## src/rtl/mac_operand_sequencer.sv

```systemverilog
// Serial operand front end for the MAC: gathers byte beats into (a, b, c)
// triples and presents them on three parallel buses under one handshake.
module mac_operand_sequencer #(
  parameter int Data_width = 8,
  parameter int Cnt_width  = 16
) (
  input  logic                  aclk,
  input  logic                  aresetn,
  input  logic [Data_width-1:0] s_data,
  input  logic                  s_valid,
  output logic                  s_ready,
  input  logic                  s_last,
  output logic [Data_width-1:0] a_data,
  output logic [Data_width-1:0] b_data,
  output logic [Data_width-1:0] c_data,
  output logic                  m_valid,
  input  logic                  m_ready,
  output logic                  m_last,
  output logic                  err_short,
  output logic [Cnt_width-1:0]  triple_cnt
);

  typedef enum logic [1:0] {
    GET_A   = 2'd0,
    GET_B   = 2'd1,
    GET_C   = 2'd2,
    PRESENT = 2'd3
  } state_t;

  state_t                state_q, state_d;
  logic [Data_width-1:0] a_q, a_d, b_q, b_d, c_q, c_d;
  logic                  m_last_q, m_last_d;
  logic                  m_valid_q, m_valid_d;
  logic                  s_ready_q, s_ready_d;
  logic                  err_q, err_d;
  logic [Cnt_width-1:0]  cnt_q, cnt_d;
  logic                  beat_acc_s;

  assign beat_acc_s = s_valid && s_ready_q;

  // Next-state and registered-output computation; handshake flags derive from the next state.
  always_comb begin
    state_d  = state_q;
    a_d      = a_q;
    b_d      = b_q;
    c_d      = c_q;
    m_last_d = m_last_q;
    err_d    = 1'b0;
    cnt_d    = cnt_q;
    case (state_q)
      GET_A: begin
        if (beat_acc_s) begin
          if (s_last) begin
            err_d = 1'b1;
          end else begin
            a_d     = s_data;
            state_d = GET_B;
          end
        end else begin
          state_d = GET_A;
        end
      end
      GET_B: begin
        if (beat_acc_s) begin
          if (s_last) begin
            err_d   = 1'b1;
            state_d = GET_A;
          end else begin
            b_d     = s_data;
            state_d = GET_C;
          end
        end else begin
          state_d = GET_B;
        end
      end
      GET_C: begin
        if (beat_acc_s) begin
          c_d      = s_data;
          m_last_d = s_last;
          state_d  = PRESENT;
        end else begin
          state_d = GET_C;
        end
      end
      PRESENT: begin
        if (m_ready) begin
          cnt_d   = cnt_q + {{(Cnt_width-1){1'b0}}, 1'b1};
          state_d = GET_A;
        end else begin
          state_d = PRESENT;
        end
      end
      default: begin
        state_d = GET_A;
      end
    endcase
    s_ready_d = (state_d != PRESENT);
    m_valid_d = (state_d == PRESENT);
  end

  // State and output registers with synchronous active-low reset.
  always_ff @(posedge aclk) begin
    if (!aresetn) begin
      state_q   <= GET_A;
      a_q       <= '0;
      b_q       <= '0;
      c_q       <= '0;
      m_last_q  <= 1'b0;
      m_valid_q <= 1'b0;
      s_ready_q <= 1'b1;
      err_q     <= 1'b0;
      cnt_q     <= '0;
    end else begin
      state_q   <= state_d;
      a_q       <= a_d;
      b_q       <= b_d;
      c_q       <= c_d;
      m_last_q  <= m_last_d;
      m_valid_q <= m_valid_d;
      s_ready_q <= s_ready_d;
      err_q     <= err_d;
      cnt_q     <= cnt_d;
    end
  end

  assign s_ready    = s_ready_q;
  assign a_data     = a_q;
  assign b_data     = b_q;
  assign c_data     = c_q;
  assign m_valid    = m_valid_q;
  assign m_last     = m_last_q;
  assign err_short  = err_q;
  assign triple_cnt = cnt_q;

endmodule

```

## config.mk

```make
export PLATFORM = asap7
export DESIGN_NAME = mac_operand_sequencer
export DESIGN_NICKNAME = d
export VERILOG_FILES = /design/src/rtl/mac_operand_sequencer.sv
export SDC_FILE = /design/constraint.sdc
export NUM_CORES = 1
export LEC_CHECK = 0
export BUFFER_PORTS_ARGS = -buffer_cell BUFx2_ASAP7_75t_R
export CAP_MARGIN = 10
export CORE_MARGIN = 1
export CORE_UTILIZATION = 40
export CORNER = TC
export CTS_CLUSTER_SIZE = 25
export DETAILED_ROUTE_END_ITERATION = 10
export PLACE_DENSITY = 0.7
export SLEW_MARGIN = 20
export SYNTH_ARGS = -nofsm -noshare
export SYNTH_HDL_FRONTEND = slang
export SYNTH_SLANG_ARGS = --single-unit
```

## constraint.sdc

```tcl
# times in ps, capacitances in fF
create_clock -name aclk -period 270 [get_ports aclk]
set_clock_uncertainty 5 [all_clocks]
set_input_delay 27 -clock aclk [delete_from_list [all_inputs] [get_ports aclk]]
set_output_delay 27 -clock aclk [all_outputs]
set_load 2 [all_outputs]
```

## asap7_excerpts/config.mk

```make
# Excerpt of asap7/config.mk
# The design's config.mk overrides what is set with ?=.
export DONT_USE_CELLS          = *x1p*_ASAP7* *xp*_ASAP7*
export DONT_USE_CELLS          += SDF* ICG*
export IO_PLACER_H             ?= M4
export IO_PLACER_V             ?= M5
export MIN_ROUTING_LAYER       ?= M2
export MIN_CLK_ROUTING_LAYER   ?= M4
export MAX_ROUTING_LAYER       ?= M7
```

## asap7_excerpts/tech.lef

```lef
# Excerpt of asap7/lef/asap7_tech_1x_201209.lef
LAYER M2
  TYPE ROUTING ;
  DIRECTION HORIZONTAL ;
  WIDTH 0.018 ;
  PITCH 0.045 0.036 ;
END M2
LAYER M3
  TYPE ROUTING ;
  DIRECTION VERTICAL ;
  PITCH 0.036 ;
  WIDTH 0.018 ;
END M3
LAYER M4
  TYPE ROUTING ;
  DIRECTION HORIZONTAL ;
  PITCH 0.048 ;
  WIDTH 0.024 ;
END M4
LAYER M5
  TYPE ROUTING ;
  DIRECTION VERTICAL ;
  PITCH 0.048 ;
  WIDTH 0.024 ;
END M5
LAYER M6
  TYPE ROUTING ;
  DIRECTION HORIZONTAL ;
  PITCH 0.064 ;
  WIDTH 0.032 ;
END M6
LAYER M7
  TYPE ROUTING ;
  DIRECTION VERTICAL ;
  PITCH 0.064 ;
  WIDTH 0.032 ;
  TYPE ROUTING ;
  DIRECTION VERTICAL ;
END M7
# Excerpt of asap7/lef/asap7sc7p5t_28_R_1x_220121a.lef
SITE asap7sc7p5t
  CLASS CORE ;
  SIZE 0.054 BY 0.270 ;
END asap7sc7p5t
```

## asap7_excerpts/setRC.tcl

```tcl
# Excerpt of asap7/setRC.tcl
# Resistance in kohm and capacitance in fF, per um of wire. Final timing uses extracted values instead.
set_layer_rc -layer M2 -resistance 4.62311E-02 -capacitance 1.84542E-01
set_layer_rc -layer M3 -resistance 3.63251E-02 -capacitance 1.53955E-01
set_layer_rc -layer M4 -resistance 2.03083E-02 -capacitance 1.89434E-01
set_layer_rc -layer M5 -resistance 1.93005E-02 -capacitance 1.71593E-01
set_layer_rc -layer M6 -resistance 1.18619E-02 -capacitance 1.76146E-01
set_layer_rc -layer M7 -resistance 1.25311E-02 -capacitance 1.47030E-01
set_wire_rc -signal -resistance 3.23151E-02 -capacitance 1.73323E-01
set_wire_rc -clock -resistance 5.13971E-02 -capacitance 1.44549E-01
```

## asap7_excerpts/cells.lib

```liberty
/* Parts of the Liberty data used for synthesis and timing (excerpt, values as in the source). It
   holds, for a selection of cell families, the type with the most instances after synthesis of run
   1. Some cells of the worst setup path after layout of run 1 are included. Some of that path's
   arcs have their delay table, with only the index points near the path's slews and loads. The
   other tables are samples, cut to their first index points. All files have the units and
   conditions of the first. Everything else is left out. */
/* asap7/lib/NLDM/asap7sc7p5t_INVBUF_RVT_TT_nldm_220122.lib.gz */
library (asap7sc7p5t_INVBUF_RVT_TT_nldm_211120) {
  delay_model : table_lookup;
  capacitive_load_unit (1,ff);
  leakage_power_unit : "1pW";
  time_unit : "1ps";
  voltage_unit : "1V";
  input_threshold_pct_fall : 50;
  input_threshold_pct_rise : 50;
  nom_temperature : 25;
  nom_voltage : 0.7;
  output_threshold_pct_fall : 50;
  output_threshold_pct_rise : 50;
  slew_lower_threshold_pct_fall : 10;
  slew_lower_threshold_pct_rise : 10;
  slew_upper_threshold_pct_fall : 90;
  slew_upper_threshold_pct_rise : 90;
  operating_conditions (PVT_0P7V_25C) {
    process : 1;
    temperature : 25;
    voltage : 0.7;
  }
  cell (INVx1_ASAP7_75t_R) {
    area : 0.04374;
    leakage_power () {
      value : 51.1588;
    }
    pin (Y) {
      direction : output;
      function : "!A";
    }
    pin (A) {
      direction : input;
      capacitance : 0.619928;
    }
  }
}
/* asap7/lib/NLDM/asap7sc7p5t_OA_RVT_TT_nldm_211120.lib.gz */
library (asap7sc7p5t_OA_RVT_TT_nldm_211120) {
  lu_table_template (delay_template_7x7_x1) {
    variable_1 : input_net_transition;
    variable_2 : total_output_net_capacitance;
  }
  power_lut_template (power_template_7x7_x1) {
    variable_1 : input_transition_time;
    variable_2 : total_output_net_capacitance;
  }
  cell (OA211x2_ASAP7_75t_R) {
    area : 0.11664;
    leakage_power () {
      value : 158.446;
    }
    pin (Y) {
      direction : output;
      function : "(A1 * B * C) + (A2 * B * C)";
      internal_power () {
        related_pin : "C";
        when : "(!A1 * A2 * B)";
        rise_power (power_template_7x7_x1) {
          index_1 ("5, 10, 20");
          index_2 ("1.44, 2.88");
          values ( \
            "0.182451, 0.188444", \
            "0.18054, 0.186668", \
            "0.179179, 0.184837" \
          );
        }
      }
    }
    pin (A1) {
      direction : input;
      capacitance : 0.488092;
    }
    pin (A2) {
      direction : input;
      capacitance : 0.516908;
    }
    pin (B) {
      direction : input;
      capacitance : 0.393812;
    }
    pin (C) {
      direction : input;
      capacitance : 0.404454;
    }
  }
  cell (OAI21x1_ASAP7_75t_R) {
    area : 0.11664;
    pin (Y) {
      direction : output;
      function : "(!A1 * !A2) + (!B)";
      timing () {
        related_pin : "A2";
        timing_sense : negative_unate;
        timing_type : combinational;
        cell_rise (delay_template_7x7_x1) {
          index_1 ("20, 40");
          index_2 ("0.72, 1.44");
          values ( \
            "14.1583, 17.2087", \
            "17.7709, 21.4119" \
          );
        }
      }
    }
    pin (A1) {
      direction : input;
      capacitance : 1.1124;
    }
    pin (A2) {
      direction : input;
      capacitance : 0.952497;
    }
    pin (B) {
      direction : input;
      capacitance : 1.25069;
    }
  }
}
/* asap7/lib/NLDM/asap7sc7p5t_SEQ_RVT_TT_nldm_220123.lib */
library (asap7sc7p5t_SEQ_RVT_TT_nldm_220123) {
  lu_table_template (delay_template_7x7) {
    variable_1 : input_net_transition;
    variable_2 : total_output_net_capacitance;
  }
  power_lut_template (passive_power_template_7x1) {
    variable_1 : input_transition_time;
  }
  cell (DFFHQNx1_ASAP7_75t_R) {
    area : 0.2916;
    leakage_power () {
      value : 229.737;
    }
    pin (QN) {
      direction : output;
      function : "IQN";
      timing () {
        related_pin : "CLK";
        timing_sense : non_unate;
        timing_type : rising_edge;
        cell_fall (delay_template_7x7) {
          index_1 ("40, 80");
          index_2 ("0.72, 1.44");
          values ( \
            "56.0443, 61.2689", \
            "63.7522, 69.0054" \
          );
        }
      }
    }
    pin (CLK) {
      direction : input;
      capacitance : 0.474736;
      internal_power () {
        when : "(!D * !QN)";
        fall_power (passive_power_template_7x1) {
          index_1 ("5, 10, 20");
          values ( \
            "0.573837, 0.570405, 0.564506" \
          );
        }
      }
    }
    pin (D) {
      direction : input;
      capacitance : 0.558822;
    }
    ff (IQN,IQNN) {
      clocked_on : "CLK";
      next_state : "!D";
    }
  }
}
/* asap7/lib/NLDM/asap7sc7p5t_SIMPLE_RVT_TT_nldm_211120.lib.gz */
library (asap7sc7p5t_SIMPLE_RVT_TT_nldm_211120) {
  lu_table_template (delay_template_7x7_x1) {
    variable_1 : input_net_transition;
    variable_2 : total_output_net_capacitance;
  }
  cell (AND3x2_ASAP7_75t_R) {
    area : 0.10206;
    pin (Y) {
      direction : output;
      function : "(A * B * C)";
      timing () {
        related_pin : "C";
        timing_sense : positive_unate;
        timing_type : combinational;
        cell_rise (delay_template_7x7_x1) {
          index_1 ("5, 10, 20");
          index_2 ("1.44, 2.88");
          values ( \
            "28.4728, 32.6831", \
            "29.4697, 33.7003", \
            "31.2282, 35.4503" \
          );
        }
      }
    }
    pin (A) {
      direction : input;
      capacitance : 0.590458;
    }
    pin (B) {
      direction : input;
      capacitance : 0.550805;
    }
    pin (C) {
      direction : input;
      capacitance : 0.584114;
    }
  }
  cell (NAND2x1_ASAP7_75t_R) {
    area : 0.08748;
    leakage_power () {
      value : 91.2355;
    }
    pin (Y) {
      direction : output;
      function : "(!A) + (!B)";
    }
    pin (A) {
      direction : input;
      capacitance : 0.990183;
    }
    pin (B) {
      direction : input;
      capacitance : 0.990331;
    }
  }
  cell (OR2x2_ASAP7_75t_R) {
    area : 0.08748;
    pin (Y) {
      direction : output;
      function : "(A) + (B)";
      timing () {
        related_pin : "A";
        timing_sense : positive_unate;
        timing_type : combinational;
        cell_fall (delay_template_7x7_x1) {
          index_1 ("10, 20, 40");
          index_2 ("1.44, 2.88, 5.76");
          values ( \
            "24.6665, 28.09, 33.7801", \
            "27.2694, 30.695, 36.3814", \
            "31.9169, 35.3714, 41.1203" \
          );
        }
      }
    }
    pin (A) {
      direction : input;
      capacitance : 0.506717;
    }
    pin (B) {
      direction : input;
      capacitance : 0.520764;
    }
  }
  cell (OR3x2_ASAP7_75t_R) {
    area : 0.10206;
    pin (Y) {
      direction : output;
      function : "(A) + (B) + (C)";
      timing () {
        related_pin : "B";
        timing_sense : positive_unate;
        timing_type : combinational;
        cell_fall (delay_template_7x7_x1) {
          index_1 ("10, 20, 40");
          index_2 ("5.76, 11.52, 23.04");
          values ( \
            "46.188, 57.2336, 76.9991", \
            "48.5763, 59.6367, 79.4103", \
            "53.415, 64.4207, 84.1853" \
          );
        }
      }
    }
    pin (A) {
      direction : input;
      capacitance : 0.59146;
    }
    pin (B) {
      direction : input;
      capacitance : 0.551112;
    }
    pin (C) {
      direction : input;
      capacitance : 0.58047;
    }
  }
}
```

## Yosys cells after proc, flatten, opt, wreduce, memory -nomap -nowiden

Index checks and enable logic that the tools add are counted.
Widths: inputs -> output; s select.

- Flip-flop bits (word level): 46
- Input bits: 13
- Output and inout port bits: 44
- Word-level logic and storage cells: 32

- $add $sub $neg: 1
- Eq/ne operators: 5
- Muxes and demuxes: 8
- Bitwise logic cells: 1
- Reductions and logical operators: 8

Operator list:

| cell | count |
|---|---|
| $add 16x1->16 const B | 1 |
| $mux 2 | 5 |
| $reduce_and 3->1 | 3 |
| $pmux 2 s4 | 1 |
| $eq 2x2->1 const B | 3 |
| $reduce_and 2->1 | 2 |
| $eq 2x1->1 const B | 1 |
| $logic_not 2->1 | 1 |
| $mux 1 | 2 |
| $ne 2x2->1 const B | 1 |
| $reduce_or 2->1 | 1 |
| $logic_and 1x1->1 | 1 |
| $not 1->1 | 1 |

## Depth between registers and ports, before layout

Gate-level depths: netlist of run 1.

- Word-level depth: 4
- Mapped depth: 7
- Mapped depth without buffers: 5

## Least setup slack after synthesis of run 1

Ideal clock, no wire load.

- Path type: reg-to-reg
- From: register state_q[1]
- To: register cnt_q[15], in the netlist triple_cnt[15]
- Setup time: 20.1 ps
- Arrival: 261.3 ps
- Required time: 244.9 ps
- Path slack: -16.4 ps
- Stages on the path, launching flop included: 8
- Path buffers: 2
- Clock period less this slack: 286.4 ps
- Path through: DFFHQNx1 OR2x2 OR5x1 BUFx3 OR3x1 BUFx6f OAI21x1 AND3x2

- Cells in the longest elaborated chain, start to end: 2

RTL lines:

| item | RTL line | source |
|---|---|---|
| start: declaration | 30 | `state_t state_q, state_d;` |
| start signal: assignment | 114 | `state_q <= state_d;` |
| $eq 2x2->1 | 50 | `case (state_q)` |
| $reduce_and 2->1 (no source line) | - |  |
| end signal: assignment | 122 | `cnt_q <= cnt_d;` |
| end: declaration | 36 | `logic [Cnt_width-1:0] cnt_q, cnt_d;` |

Every way passes these cells.
A chain may end at the register's enable or synchronous reset.

## Worst setup path in the final report of run 1

- From: register cnt_q[1], in the netlist triple_cnt[1]
- To: register cnt_q[15], in the netlist triple_cnt[15]

- Cells in the longest elaborated chain, start to end: 1

RTL lines:

| item | RTL line | source |
|---|---|---|
| $add 16x1->16 | 87 | `cnt_d = cnt_q + {{(Cnt_width-1){1'b0}}, 1'b1};` |

Every way passes these cells.

## The excerpt's cells in the synthesized netlist of run 1

Cells by type:

| cell | count | area (sq um) |
|---|---|---|
| INVx1 | 50 | 2.187 |
| DFFHQNx1 | 46 | 13.414 |
| NAND2x1 | 31 | 2.712 |
| OA211x2 | 27 | 3.149 |
| OR2x2 | 9 | 0.787 |
| OAI21x1 | 8 | 0.933 |
| AND3x2 | 2 | 0.204 |
| OR3x2 | 1 | 0.102 |
| types not in the excerpt (14) | 52 | 4.913 |
| all cells | 226 | 28.402 |

## Worst setup path after layout of run 1, arc by arc

Extracted parasitics: loads include the wires, and delays are computed at the effective capacitance, not at the whole load.

- Path type: reg-to-reg
- Launch clock arrival: 56.9 ps

Arc by arc:

| cell | timing arc | transitions | input wire delay (ps) | slew at the input (ps) | output load (fF) | cell delay (ps) |
|---|---|---|---|---|---|---|
| DFFHQNx1 | CLK -> QN | rise -> fall | 0.0 | 44.8 | 1.35 | 61.5 |
| OR2x2 | A -> Y | fall -> fall | 0.1 | 24.1 | 1.19 | 27.6 |
| OR5x1 | E -> Y | fall -> fall | 0.1 | 10.4 | 3.42 | 60.5 |
| OR3x2 | B -> Y | fall -> fall | 0.4 | 36.4 | 6.89 | 54.4 |
| OAI21x1 | A2 -> Y | fall -> rise | 0.8 | 34.5 | 0.63 | 16.3 |
| AND3x2 | C -> Y | rise -> rise | 0.0 | 17.7 | 0.62 | 28.4 |

- Arrival: 307.2 ps
- Required time: 309.6 ps
- Path slack: 2.4 ps

==> reports/qor.csv, run 1 <==
stage,metric,value,unit
detailed_routing,M3 Wirelength,229,um
logic_synthesis,sequential area share after synthesis,0.472,
cells_and_area,Area growth syn-to-layout,29.5,%
worst_setup_path,crit-path max FO,7,
timing,Worst-Margin Slew,93.3,ps
worst_setup_path,reg2reg path depth,5,
status,status,"complete, no violations",
flow_run,max-cap violation count,0,
timing,Period minus WS final,268,ps
place,RePlAce Congestion,0.502,
grt,pin count of the biggest net entering global routing,29,
worst_setup_path,Worst Path Arrival,307,ps
grt,Global Route Usage Sum,0.0579,
logic_synthesis,yosys warns,1,
worst_hold_path,Hold Path Sink,state_q[1]$_SDFF_PN0_,
worst_hold_path,Hold Crit Class,in -> reg,
timing,setup TNS,0,ps
detailed_routing,WL per Instance,1.39,um
floorplan,die area,109,um2
power,NetSw,0.0923,mW
floorplan,row count,30,
logic_synthesis,Post-Syn Area,28.4,um2
clock_tree,CTS Root Cell,BUFx2,
cells_and_area,final core utilization,0.543,
worst_hold_path,HP Start,m_ready,
power,Seq pwr share,0.536,
cells_and_area,layout cell share with drive strength beyond 1,0.454,
detailed_routing,DR vias/cell,5.65,
timing,Tcrit/Tclk final,0.991,
logic_synthesis,Mapped Avg Cell Area,0.126,um2
clock_tree,clock tree from TritonCTS,done,
power,combinational power share,0.098,
logic_synthesis,syn nets,239,
grt,M2 GRT Util,0.130,
power,pwr dens,10700,nW/um2
cells_and_area,Multi-input gate area,11.9,um2
grt,GR Util M4,0.0240,
timing,final setup vio count,0,
cells_and_area,Sequential Area,13.4,um2
place,IO Port Bufs,56,
worst_setup_path,Critical Path End Type,flop,
clock_tree,CTS max path bufs,2,
power,Switching Share,0.235,
detailed_routing,DRT Pass-1 Iters,4,
detailed_routing,DRT M2 WL,219,um
grt,first-pass GRT wire length,840,um
clock_tree,Max H-tree Level,2,
clock_tree,clock-pin slew on the worst setup and hold paths,45,ps
floorplan,die height,10.4,um
detailed_routing,DRC Markers,0,
detailed_routing,initial DRC count,52,
clock_tree,CTS Buf Count,5,
floorplan,chip width,10.4,um
floorplan,core footprint,67.8,um2
power,Int Power,0.301,mW
worst_setup_path,Crit Path Category,reg -> reg,
floorplan,Initial Utilization,0.419,
grt,Overflow after GRT,0,
timing,Rel. slew slack,0.708,
cells_and_area,fill count,402,
grt,GR Layer Usage M3,0.108,
power,Clock power frac,0.365,
power,maximum VDD drop,3100,uV
clock_tree,CTS sink cnt,46,
worst_setup_path,Worst Setup Start Kind,flop,
place,DP Wirelength,371,um
clock_tree,worst skew pair latency,57,ps
timing,Final Hold Vio Count,0,
grt,vias in the first global route,1967,
grt,global route hottest layer,M2,
worst_setup_path,r2r setup slk,2,ps
detailed_routing,Total Wirelength,508,um
power,Leak,37.4,nW
worst_setup_path,reg2reg end,triple_cnt[15]$_SDFFE_PN0P_,
worst_setup_path,worst-path cell chain,"OR2x2, OR5x1, OR3x2, OAI21x1, AND3x2",
cells_and_area,nets,318,
logic_synthesis,Synth cell types,22,
worst_setup_path,Crit Reg-Reg Startpoint,triple_cnt[1]$_SDFFE_PN0P_,
cells_and_area,most frequent cells in the layout,"BUFx2 (73), INVx1 (50), DFFHQNx1 (46)",
worst_setup_path,Crit path largest cell delay,61,ps
detailed_routing,Antenna Nets Post-Route,0,
logic_synthesis,post-synthesis sequential element count,46,
detailed_routing,M4 wire length,37,um
worst_hold_path,worst hold stages,4,
cells_and_area,Diodes inserted,0,
logic_synthesis,cells after synthesis,226,
timing,Max Freq,3740,MHz
worst_setup_path,Crit path required time,310,ps
timing,max-slew violations,0,
detailed_routing,total number of vias,2068,
worst_setup_path,slowest CP cell,DFFHQNx1,
cells_and_area,"most common cell after layout, fill and taps aside",BUFx2,
timing,unrepaired setup endpoints after global routing,yes,
floorplan,io pins,57,
per-stage QoR:
step,total power [mW],setup slack [ps],instance area [um2],hold WS (ps),cells
floorplan,0.243,-16.2,28.4,29.6,226
global placement,0.256,-0.505,34.6,53.2,344
detailed placement,0.256,-4.70,34.6,53.4,344
CTS,0.395,1.34,36.6,6.16,364
global route,0.403,-3.99,36.8,5.35,366
finish,0.393,2.43,36.8,7.53,366
how the worst max path moves through the flow:
stage,slack (ps),start,endpoint
after floorplan,-16,state_q[1]$_SDFF_PN0_,triple_cnt[15]$_SDFFE_PN0P_
after global placement,-0.5,state_q[0]$_SDFF_PN0_,triple_cnt[15]$_SDFFE_PN0P_
after detailed placement,-5,state_q[1]$_SDFF_PN0_,triple_cnt[15]$_SDFFE_PN0P_
after CTS,1,state_q[1]$_SDFF_PN0_,triple_cnt[15]$_SDFFE_PN0P_
after global routing,-4,state_q[1]$_SDFF_PN0_,triple_cnt[15]$_SDFFE_PN0P_
final,2,triple_cnt[1]$_SDFFE_PN0P_,triple_cnt[15]$_SDFFE_PN0P_
timing repair:
item | CTS | global route
gates resized for setup | 1 | 0
pin swaps | 3 | 3
hold endpoints to repair | 26 | 0
setup buffers | 0 | 2
hold buffers | 12 | 0
setup endpoints to repair | 3 | 5
registers in the layout (all words and copies together) (netlist names):
| name | count |
|---|---|
| a_data | 8 |
| b_data | 8 |
| c_data | 8 |
| err_short | 1 |
| m_last | 1 |
| m_valid | 1 |
| s_ready | 1 |
| state_q | 2 |
| triple_cnt | 16 |
power groups by stage:
stage	logic, mW	registers [mW]	clock network [mW]
2_1_floorplan	0.0234	0.220	0
3_3_place_gp	0.0357	0.220	0
3_5_place_dp	0.0359	0.220	0
5_1_grt	0.0411	0.211	0.150
4_1_cts	0.0389	0.211	0.146
6_report	0.0386	0.211	0.144
synth_stat cells, drive strengths merged:
master  instances  area [um2]
AND2            5       0.437
NOR2            1      0.0875
OR3            14        1.24
NAND2          31        2.71
OR4             3       0.306
OA21            1       0.102
AND5            1       0.117
XNOR2           4       0.685
OAI21           8       0.933
INV            50        2.19
AND3           11       0.991
OA211          27        3.15
AO21            2       0.175
OR5             1       0.117
OR2             9       0.787
BUF            12       0.962
DFFHQN         46        13.4
final cells by class:
type | count | share of cell area
multi-input cells | 118 | 0.322
inverters | 50 | 0.0595
clock inverters | 1 | 0.00277
well taps | 60 | 0.0476
clock buffers | 7 | 0.0273
repair buffers | 84 | 0.176
flip-flops and latches | 46 | 0.365
routing by layer:
| layer | share of wire | vias up |
|---|---|---|
| M1 | - | 870 |
| M2 | 0.43 | 1068 |
| M3 | 0.45 | 101 |
| M4 | 0.073 | 29 |
| M5 | 0.043 | 0 |
| M6 | 0 | 0 |
| M7 | 0 | - |
critical path, delay by kind of cell, from the launching register on:
kind | cells | cell delay (ps)
simple gates | 4 | 171
flops | 1 | 61
compound gates | 1 | 16
cell families after synthesis:
kind of cell              count (synthesis)  share of synthesized area
xor gates and xnor gates                  4                     0.0241
and+or+nand+nor                          76                      0.239
buffers and inverters                    62                      0.111
AOI/OAI and AO/OA                        38                      0.153
DFF                                      46                      0.472
Power figures use the tool's default switching activity.
==> run 2: changes to the inputs <==
Settings changed: ABC_AREA set to 1, HOLD_SLACK_MARGIN set to 12.0, PLACE_DENSITY 0.7 to 0.69, SLEW_MARGIN 20 to not set.
==> run 2 against run 1 <==
Against the previous run: critical path depth did not move; clock-buffer cell count is the same; synthesized area rose by 21%; critical path type unchanged; highest routed layer unchanged.
==> reports/qor.csv, run 2 <==
stage,metric,value,unit
clock_tree,post_cts resized,0,
logic_synthesis,Most used DFF post-synth,DFFHQNx1,
power,NetSw,0.102,mW
logic_synthesis,most common library cells after synthesis,"INVx1 (53), DFFHQNx1 (46), NAND2x1 (33), AOI21x1 (28), NOR2x1 (27)",
timing,final worst-path setup slack,15.3,ps
cells_and_area,Area growth syn-to-layout,23.4,%
grt,Global Route Usage Sum,0.0643,
worst_setup_path,Worst Setup Start Kind,flop,
detailed_routing,WL per Instance,1.46,um
place,RePlAce Congestion,0.537,
timing,Rel. slew slack,0.690,
timing,Max Freq,3930,MHz
detailed_routing,total number of vias,2402,
logic_synthesis,cells after synthesis,280,
logic_synthesis,post-synthesis sequential element count,46,
cells_and_area,Diodes inserted,0,
clock_tree,setup bufs post-CTS,0,
timing,Final Hold Vio Count,0,
logic_synthesis,yosys warns,1,
clock_tree,Post-CTS Hold Buffers,22,
floorplan,core footprint,84.8,um2
cells_and_area,max reg flops,16,
worst_setup_path,Worst Path Arrival,291,ps
flow_run,max-cap violation count,0,
floorplan,Initial Utilization,0.407,
floorplan,die area,127,um2
floorplan,die height,11.3,um
grt,first-pass GRT wire length,1070,um
grt,vias in the first global route,2426,
floorplan,chip width,11.3,um
timing,Worst-Margin Slew,99.1,ps
logic_synthesis,synth top area cells,"DFFHQNx1 (39%), AOI21x1 (9.5%), NAND2x1 (8.4%)",
power,pwr dens,9420,nW/um2
detailed_routing,DRC Markers,0,
place,Setup Slack @ Placement,24.3,ps
floorplan,row count,34,
logic_synthesis,syn nets,293,
timing,unrepaired setup endpoints after global routing,no,
power,Int Power,0.299,mW
logic_synthesis,Post-synth ARST share,0,
timing,final setup vio count,0,
clock_tree,clock-pin slew on the worst setup and hold paths,45,ps
timing,setup TNS,0,ps
logic_synthesis,Synth area leader,DFFHQNx1,
clock_tree,CTS Root Cell,BUFx2,
logic_synthesis,Post-Syn Area,34.5,um2
grt,pin count of the biggest net entering global routing,23,
floorplan,io pins,57,
status,status,"complete, no violations",
clock_tree,clock tree from TritonCTS,done,
clock_tree,CTS Buf Count,5,
power,Switching Share,0.254,
power,Leak,37.3,nW
cells_and_area,layout cell share with drive strength beyond 1,0.310,
worst_hold_path,Hold Crit Class,in -> reg,
logic_synthesis,most common cell in the synthesized netlist,INVx1,
detailed_routing,Total Wirelength,626,um
worst_setup_path,Crit Path Category,reg -> reg,
cells_and_area,most frequent cells in the layout,"BUFx2 (83), INVx1 (53), DFFHQNx1 (46)",
timing,max-slew violations,0,
timing,Period minus WS final,255,ps
clock_tree,CTS max path bufs,2,
timing,Tcrit/Tclk final,0.943,
logic_synthesis,area share of the largest cell type after synthesis,0.389,
power,maximum VDD drop,3110,uV
worst_setup_path,Crit path required time,306,ps
place,DP Wirelength,494,um
clock_tree,CTS sink cnt,46,
power,Seq pwr share,0.522,
grt,Overflow after GRT,0,
logic_synthesis,Synth cell types,24,
detailed_routing,DR vias/cell,5.60,
detailed_routing,initial DRC count,39,
worst_setup_path,crit-path max FO,9,
clock_tree,Max H-tree Level,2,
clock_tree,worst skew pair latency,57,ps
place,IO Port Bufs,56,
worst_setup_path,Critical Path End Type,flop,
power,Clock power frac,0.359,
power,combinational power share,0.119,
cells_and_area,nets,373,
detailed_routing,DRT Pass-1 Iters,2,
logic_synthesis,sequential area share after synthesis,0.389,
cells_and_area,"most common cell after layout, fill and taps aside",BUFx2,
detailed_routing,Antenna Nets Post-Route,0,
logic_synthesis,Mapped Avg Cell Area,0.123,um2
## run 2: changes by cell type in the layout (fill, tap and decap cells not counted), sizes merged, moves of 6 or more
| cell | delta |
|---|---|
| NOR2 | +29 |
| AOI21 | +28 |
| OA211 | -27 |
| AO21 | +17 |
| OR3 | -11 |
| OR2 | -9 |
| INV | +8 |
| OAI21 | +8 |
| NAND3 | +6 |
## run 2: cell families (layout without fill, tap and decap cells)
group / after synthesis / in the layout / synth area share
AND/OR/NAND/NOR: 98 / 98 / 0.285
buffers and inverters: 71 / 152 / 0.118
AO/OA/AOI/OAI: 65 / 65 / 0.209
flip-flops: 46 / 46 / 0.389
## run 2: routing by layer
layer  GRT usage  routed length (um)
M4        0.0236                  53
M5        0.0151                  19
M3         0.132                 295
M7             0                   0
M2         0.141                 257
M6             0                   0
## run 2: power groups by stage
stage          sequential [mW]  combinational, mW  clock, mW
6_report                 0.209             0.0476      0.144
5_1_grt                  0.210             0.0504      0.152
4_1_cts                  0.209             0.0481      0.146
3_5_place_dp             0.219             0.0428          0
3_3_place_gp             0.219             0.0427          0
2_1_floorplan            0.219             0.0316          0
## run 2: layout make-up
type | count | area, um2
clock buffer | 7 | 1.01
clock inverter | 1 | 0.102
fill | 475 | 42.2
inverter | 58 | 2.65
sequential | 46 | 13.4
tap | 68 | 1.98
multi-input combinational | 163 | 17.0
timing repair buffer | 86 | 6.39
## run 2: metrics by stage
step	area (um2)	hold slack, ps	utilization	std cells	power (mW)
final	42.6	14.8	0.502	429	0.401
after global placement	39.8	44.9	0.470	399	0.262
after floorplan	34.5	24.6	-	280	0.251
after detailed placement	39.8	44.0	0.470	399	0.262
after global routing	42.6	14.6	0.502	429	0.412
after CTS	42.6	14.3	0.502	429	0.403
## run 2: critical path, cell delays in order, from the launching register on
cell      delay (ps)
DFFHQNx1          81
INVx2             18
NOR2x1            26
AND3x1            70
INVx1             23
AOI21x1           14
## run 2: path summary, 6_finish.rpt
kind | cells past startpoint | startpoint | slack [ps] | end
max | 5 | state_q[1]$_SDFF_PN0_ | 15 | state_q[0]$_SDFF_PN0_
min | 5 | s_valid | 15 | s_ready$_SDFF_PN1_
max reg2reg | 5 | state_q[1]$_SDFF_PN0_ | 15 | state_q[0]$_SDFF_PN0_
min reg2reg | 1 | c_data[3]$_SDFFE_PN0P_ | 46 | c_data[3]$_SDFFE_PN0P_
==> run 3: changes to the inputs <==
--- a/config.mk
+++ b/config.mk
@@ -10,3 +10,2 @@
 export CAP_MARGIN = 10
-export CORE_MARGIN = 1
 export CORE_UTILIZATION = 40
@@ -16,3 +15,3 @@
 export HOLD_SLACK_MARGIN = 12.0
-export PLACE_DENSITY = 0.69
+export PLACE_DENSITY = 0.66
 export SYNTH_ARGS = -nofsm -noshare
--- a/constraint.sdc
+++ b/constraint.sdc
@@ -5,2 +5,2 @@
 set_output_delay 27 -clock aclk [all_outputs]
-set_load 2 [all_outputs]
+set_load 10 [all_outputs]
==> run 3 against run 2 <==
Against the previous run: global-route usage about the same; maximum frequency up 0.15%; clock-buffer cell count down 1; critical path depth up 1; utilization down 0.96 points; final area down 1.9%; first-iteration DRC count up 10%; critical path type unchanged; highest routed layer unchanged.
==> reports/qor.csv, run 3 (synthesis gave the netlist of run 2 again) <==
stage,metric,value,unit
clock_tree,CTS Root Cell,BUFx2,
worst_setup_path,"most used cell, CP",NOR2x1,
detailed_routing,initial DRC count,43,
worst_setup_path,Worst Setup Start Kind,flop,
cells_and_area,Diodes inserted,0,
worst_setup_path,r2r setup slk,16,ps
clock_tree,worst skew pair latency,56,ps
grt,first-pass GRT wire length,1050,um
worst_setup_path,reg2reg end,triple_cnt[11]$_SDFFE_PN0P_,
grt,vias in the first global route,2347,
power,Leak,35.8,nW
cells_and_area,final core utilization,0.492,
clock_tree,CTS Buf Count,5,
detailed_routing,M4 wire length,51,um
clock_tree,CTS max path bufs,2,
floorplan,core footprint,84.8,um2
worst_hold_path,Hold Path Sink,s_ready$_SDFF_PN1_,
timing,setup TNS,0,ps
floorplan,chip width,11.3,um
worst_setup_path,reg2reg path depth,6,
cells_and_area,max reg flops,16,
detailed_routing,Top Metal Used,M5,
worst_setup_path,Crit Path Category,reg -> reg,
floorplan,die height,11.3,um
cells_and_area,Area growth syn-to-layout,21.1,%
worst_setup_path,"Largest delay share family, worst path",simple AND/OR/NAND/NOR gates,
clock_tree,clock-pin slew on the worst setup and hold paths,44,ps
power,maximum VDD drop,2110,uV
worst_setup_path,crit path buf inv count,1,
timing,Max Freq,3930,MHz
flow_run,max-cap violation count,0,
cells_and_area,"most common cell after layout, fill and taps aside",BUFx2,
timing,final setup vio count,0,
worst_hold_path,Hold Crit Class,in -> reg,
detailed_routing,M3 Wirelength,305,um
detailed_routing,DRC Markers,0,
status,status,"complete, no violations",
cells_and_area,fill count,475,
timing,max-slew violations,0,
timing,Tcrit/Tclk final,0.942,
floorplan,die area,127,um2
timing,Final Hold Vio Count,0,
worst_setup_path,slowest CP cell,DFFHQNx1,
place,IO Port Bufs,56,
timing,unrepaired setup endpoints after global routing,no,
grt,Global Route Usage Sum,0.0638,
worst_hold_path,worst hold stages,5,
floorplan,io pins,57,
detailed_routing,DR vias/cell,5.62,
worst_setup_path,Worst Path Arrival,292,ps
worst_setup_path,Crit path largest cell delay,69,ps
place,DP Wirelength,486,um
detailed_routing,total number of vias,2389,
grt,Overflow after GRT,0,
detailed_routing,Antenna Nets Post-Route,0,
cells_and_area,nets,369,
worst_setup_path,crit-path max FO,12,
worst_setup_path,Crit Reg-Reg Startpoint,state_q[0]$_SDFF_PN0_,
grt,pin count of the biggest net entering global routing,23,
detailed_routing,DRT Pass-1 Iters,2,
place,RePlAce Congestion,0.546,
floorplan,Initial Utilization,0.407,
cells_and_area,most frequent cells in the layout,"BUFx2 (82), INVx1 (53), DFFHQNx1 (46)",
detailed_routing,Total Wirelength,622,um
detailed_routing,WL per Instance,1.46,um
timing,Worst-Margin Slew,99.6,ps
worst_setup_path,Critical Path End Type,flop,
floorplan,row count,34,
timing,Rel. slew slack,0.689,
worst_setup_path,worst-path cell chain,"BUFx3, NOR3x2, NAND2x2, NOR2x1, AND3x1, NOR2x1",
worst_setup_path,Crit path required time,307,ps
clock_tree,CTS sink cnt,46,
power,pwr dens,8720,nW/um2
clock_tree,setup bufs post-CTS,0,
cells_and_area,layout cell share with drive strength beyond 1,0.303,
detailed_routing,DRT M2 WL,248,um
clock_tree,clock tree from TritonCTS,done,
timing,Period minus WS final,254,ps
worst_hold_path,HP Start,s_valid,
clock_tree,Max H-tree Level,2,
run 3: worst max-delay path by stage:
| stage | start | to | slack, ps | cells after the start |
|---|---|---|---|---|
| 2_1_floorplan | triple_cnt[0]$_SDFFE_PN0P_ | triple_cnt[7]$_SDFFE_PN0P_ | 34 | 7 |
| 3_3_place_gp | state_q[1]$_SDFF_PN0_ | state_q[1]$_SDFF_PN0_ | 25 | 5 |
| 3_5_place_dp | state_q[1]$_SDFF_PN0_ | b_data[7]$_SDFFE_PN0P_ | 23 | 5 |
| 4_1_cts | state_q[1]$_SDFF_PN0_ | b_data[7]$_SDFFE_PN0P_ | 17 | 5 |
| 5_1_grt | state_q[0]$_SDFF_PN0_ | triple_cnt[11]$_SDFFE_PN0P_ | 6 | 6 |
| 6_report | state_q[0]$_SDFF_PN0_ | triple_cnt[11]$_SDFFE_PN0P_ | 16 | 6 |
run 3: what timing repair did:
action	4_1_cts	5_1_grt
hold endpoints to repair	28	0
setup endpoints to repair	0	0
hold buffers	21	0
gates resized for setup	0	0
run 3: per-layer routing:
layer,up-vias,global-route usage
M7,-,0
M6,0,0
M5,0,0.0178
M4,32,0.0252
M3,104,0.130
M2,1238,0.138
M1,1015,-
run 3: cell type report:
class | instances | area (um2) | share of cell area
multi-input cells | 163 | 17.0 | 0.408
flip-flops and latches | 46 | 13.4 | 0.321
clock buffers | 6 | 0.481 | 0.0115
repair buffers | 82 | 6.05 | 0.145
well taps | 68 | 1.98 | 0.0475
inverters | 58 | 2.65 | 0.0636
clock inverters | 2 | 0.146 | 0.00349
run 3: through the flow:
stage	hold slack (ps)	power [mW]	instance area (um2)	std cells	setup slack [ps]
floorplan	24.6	0.263	34.5	280	34.4
global placement	44.1	0.273	39.6	396	25.2
detailed placement	43.9	0.273	39.6	396	22.8
CTS	12.7	0.366	41.7	425	16.5
global route	12.4	0.374	41.7	425	6.29
finish	13.3	0.364	41.7	425	15.7
run 3: tightest hold or removal path, delay by kind of cell:
family,cells,cell delay [ps]
buffers and inverters,2,22
and+or+nand+nor,3,46
run 3: power by group:
part	internal [mW]	leakage (nW)	switching, mW
Combinational	0.0188	25.1	0.0401
Sequential	0.206	10.1	0.00309
Clock	0.0288	0.631	0.0666
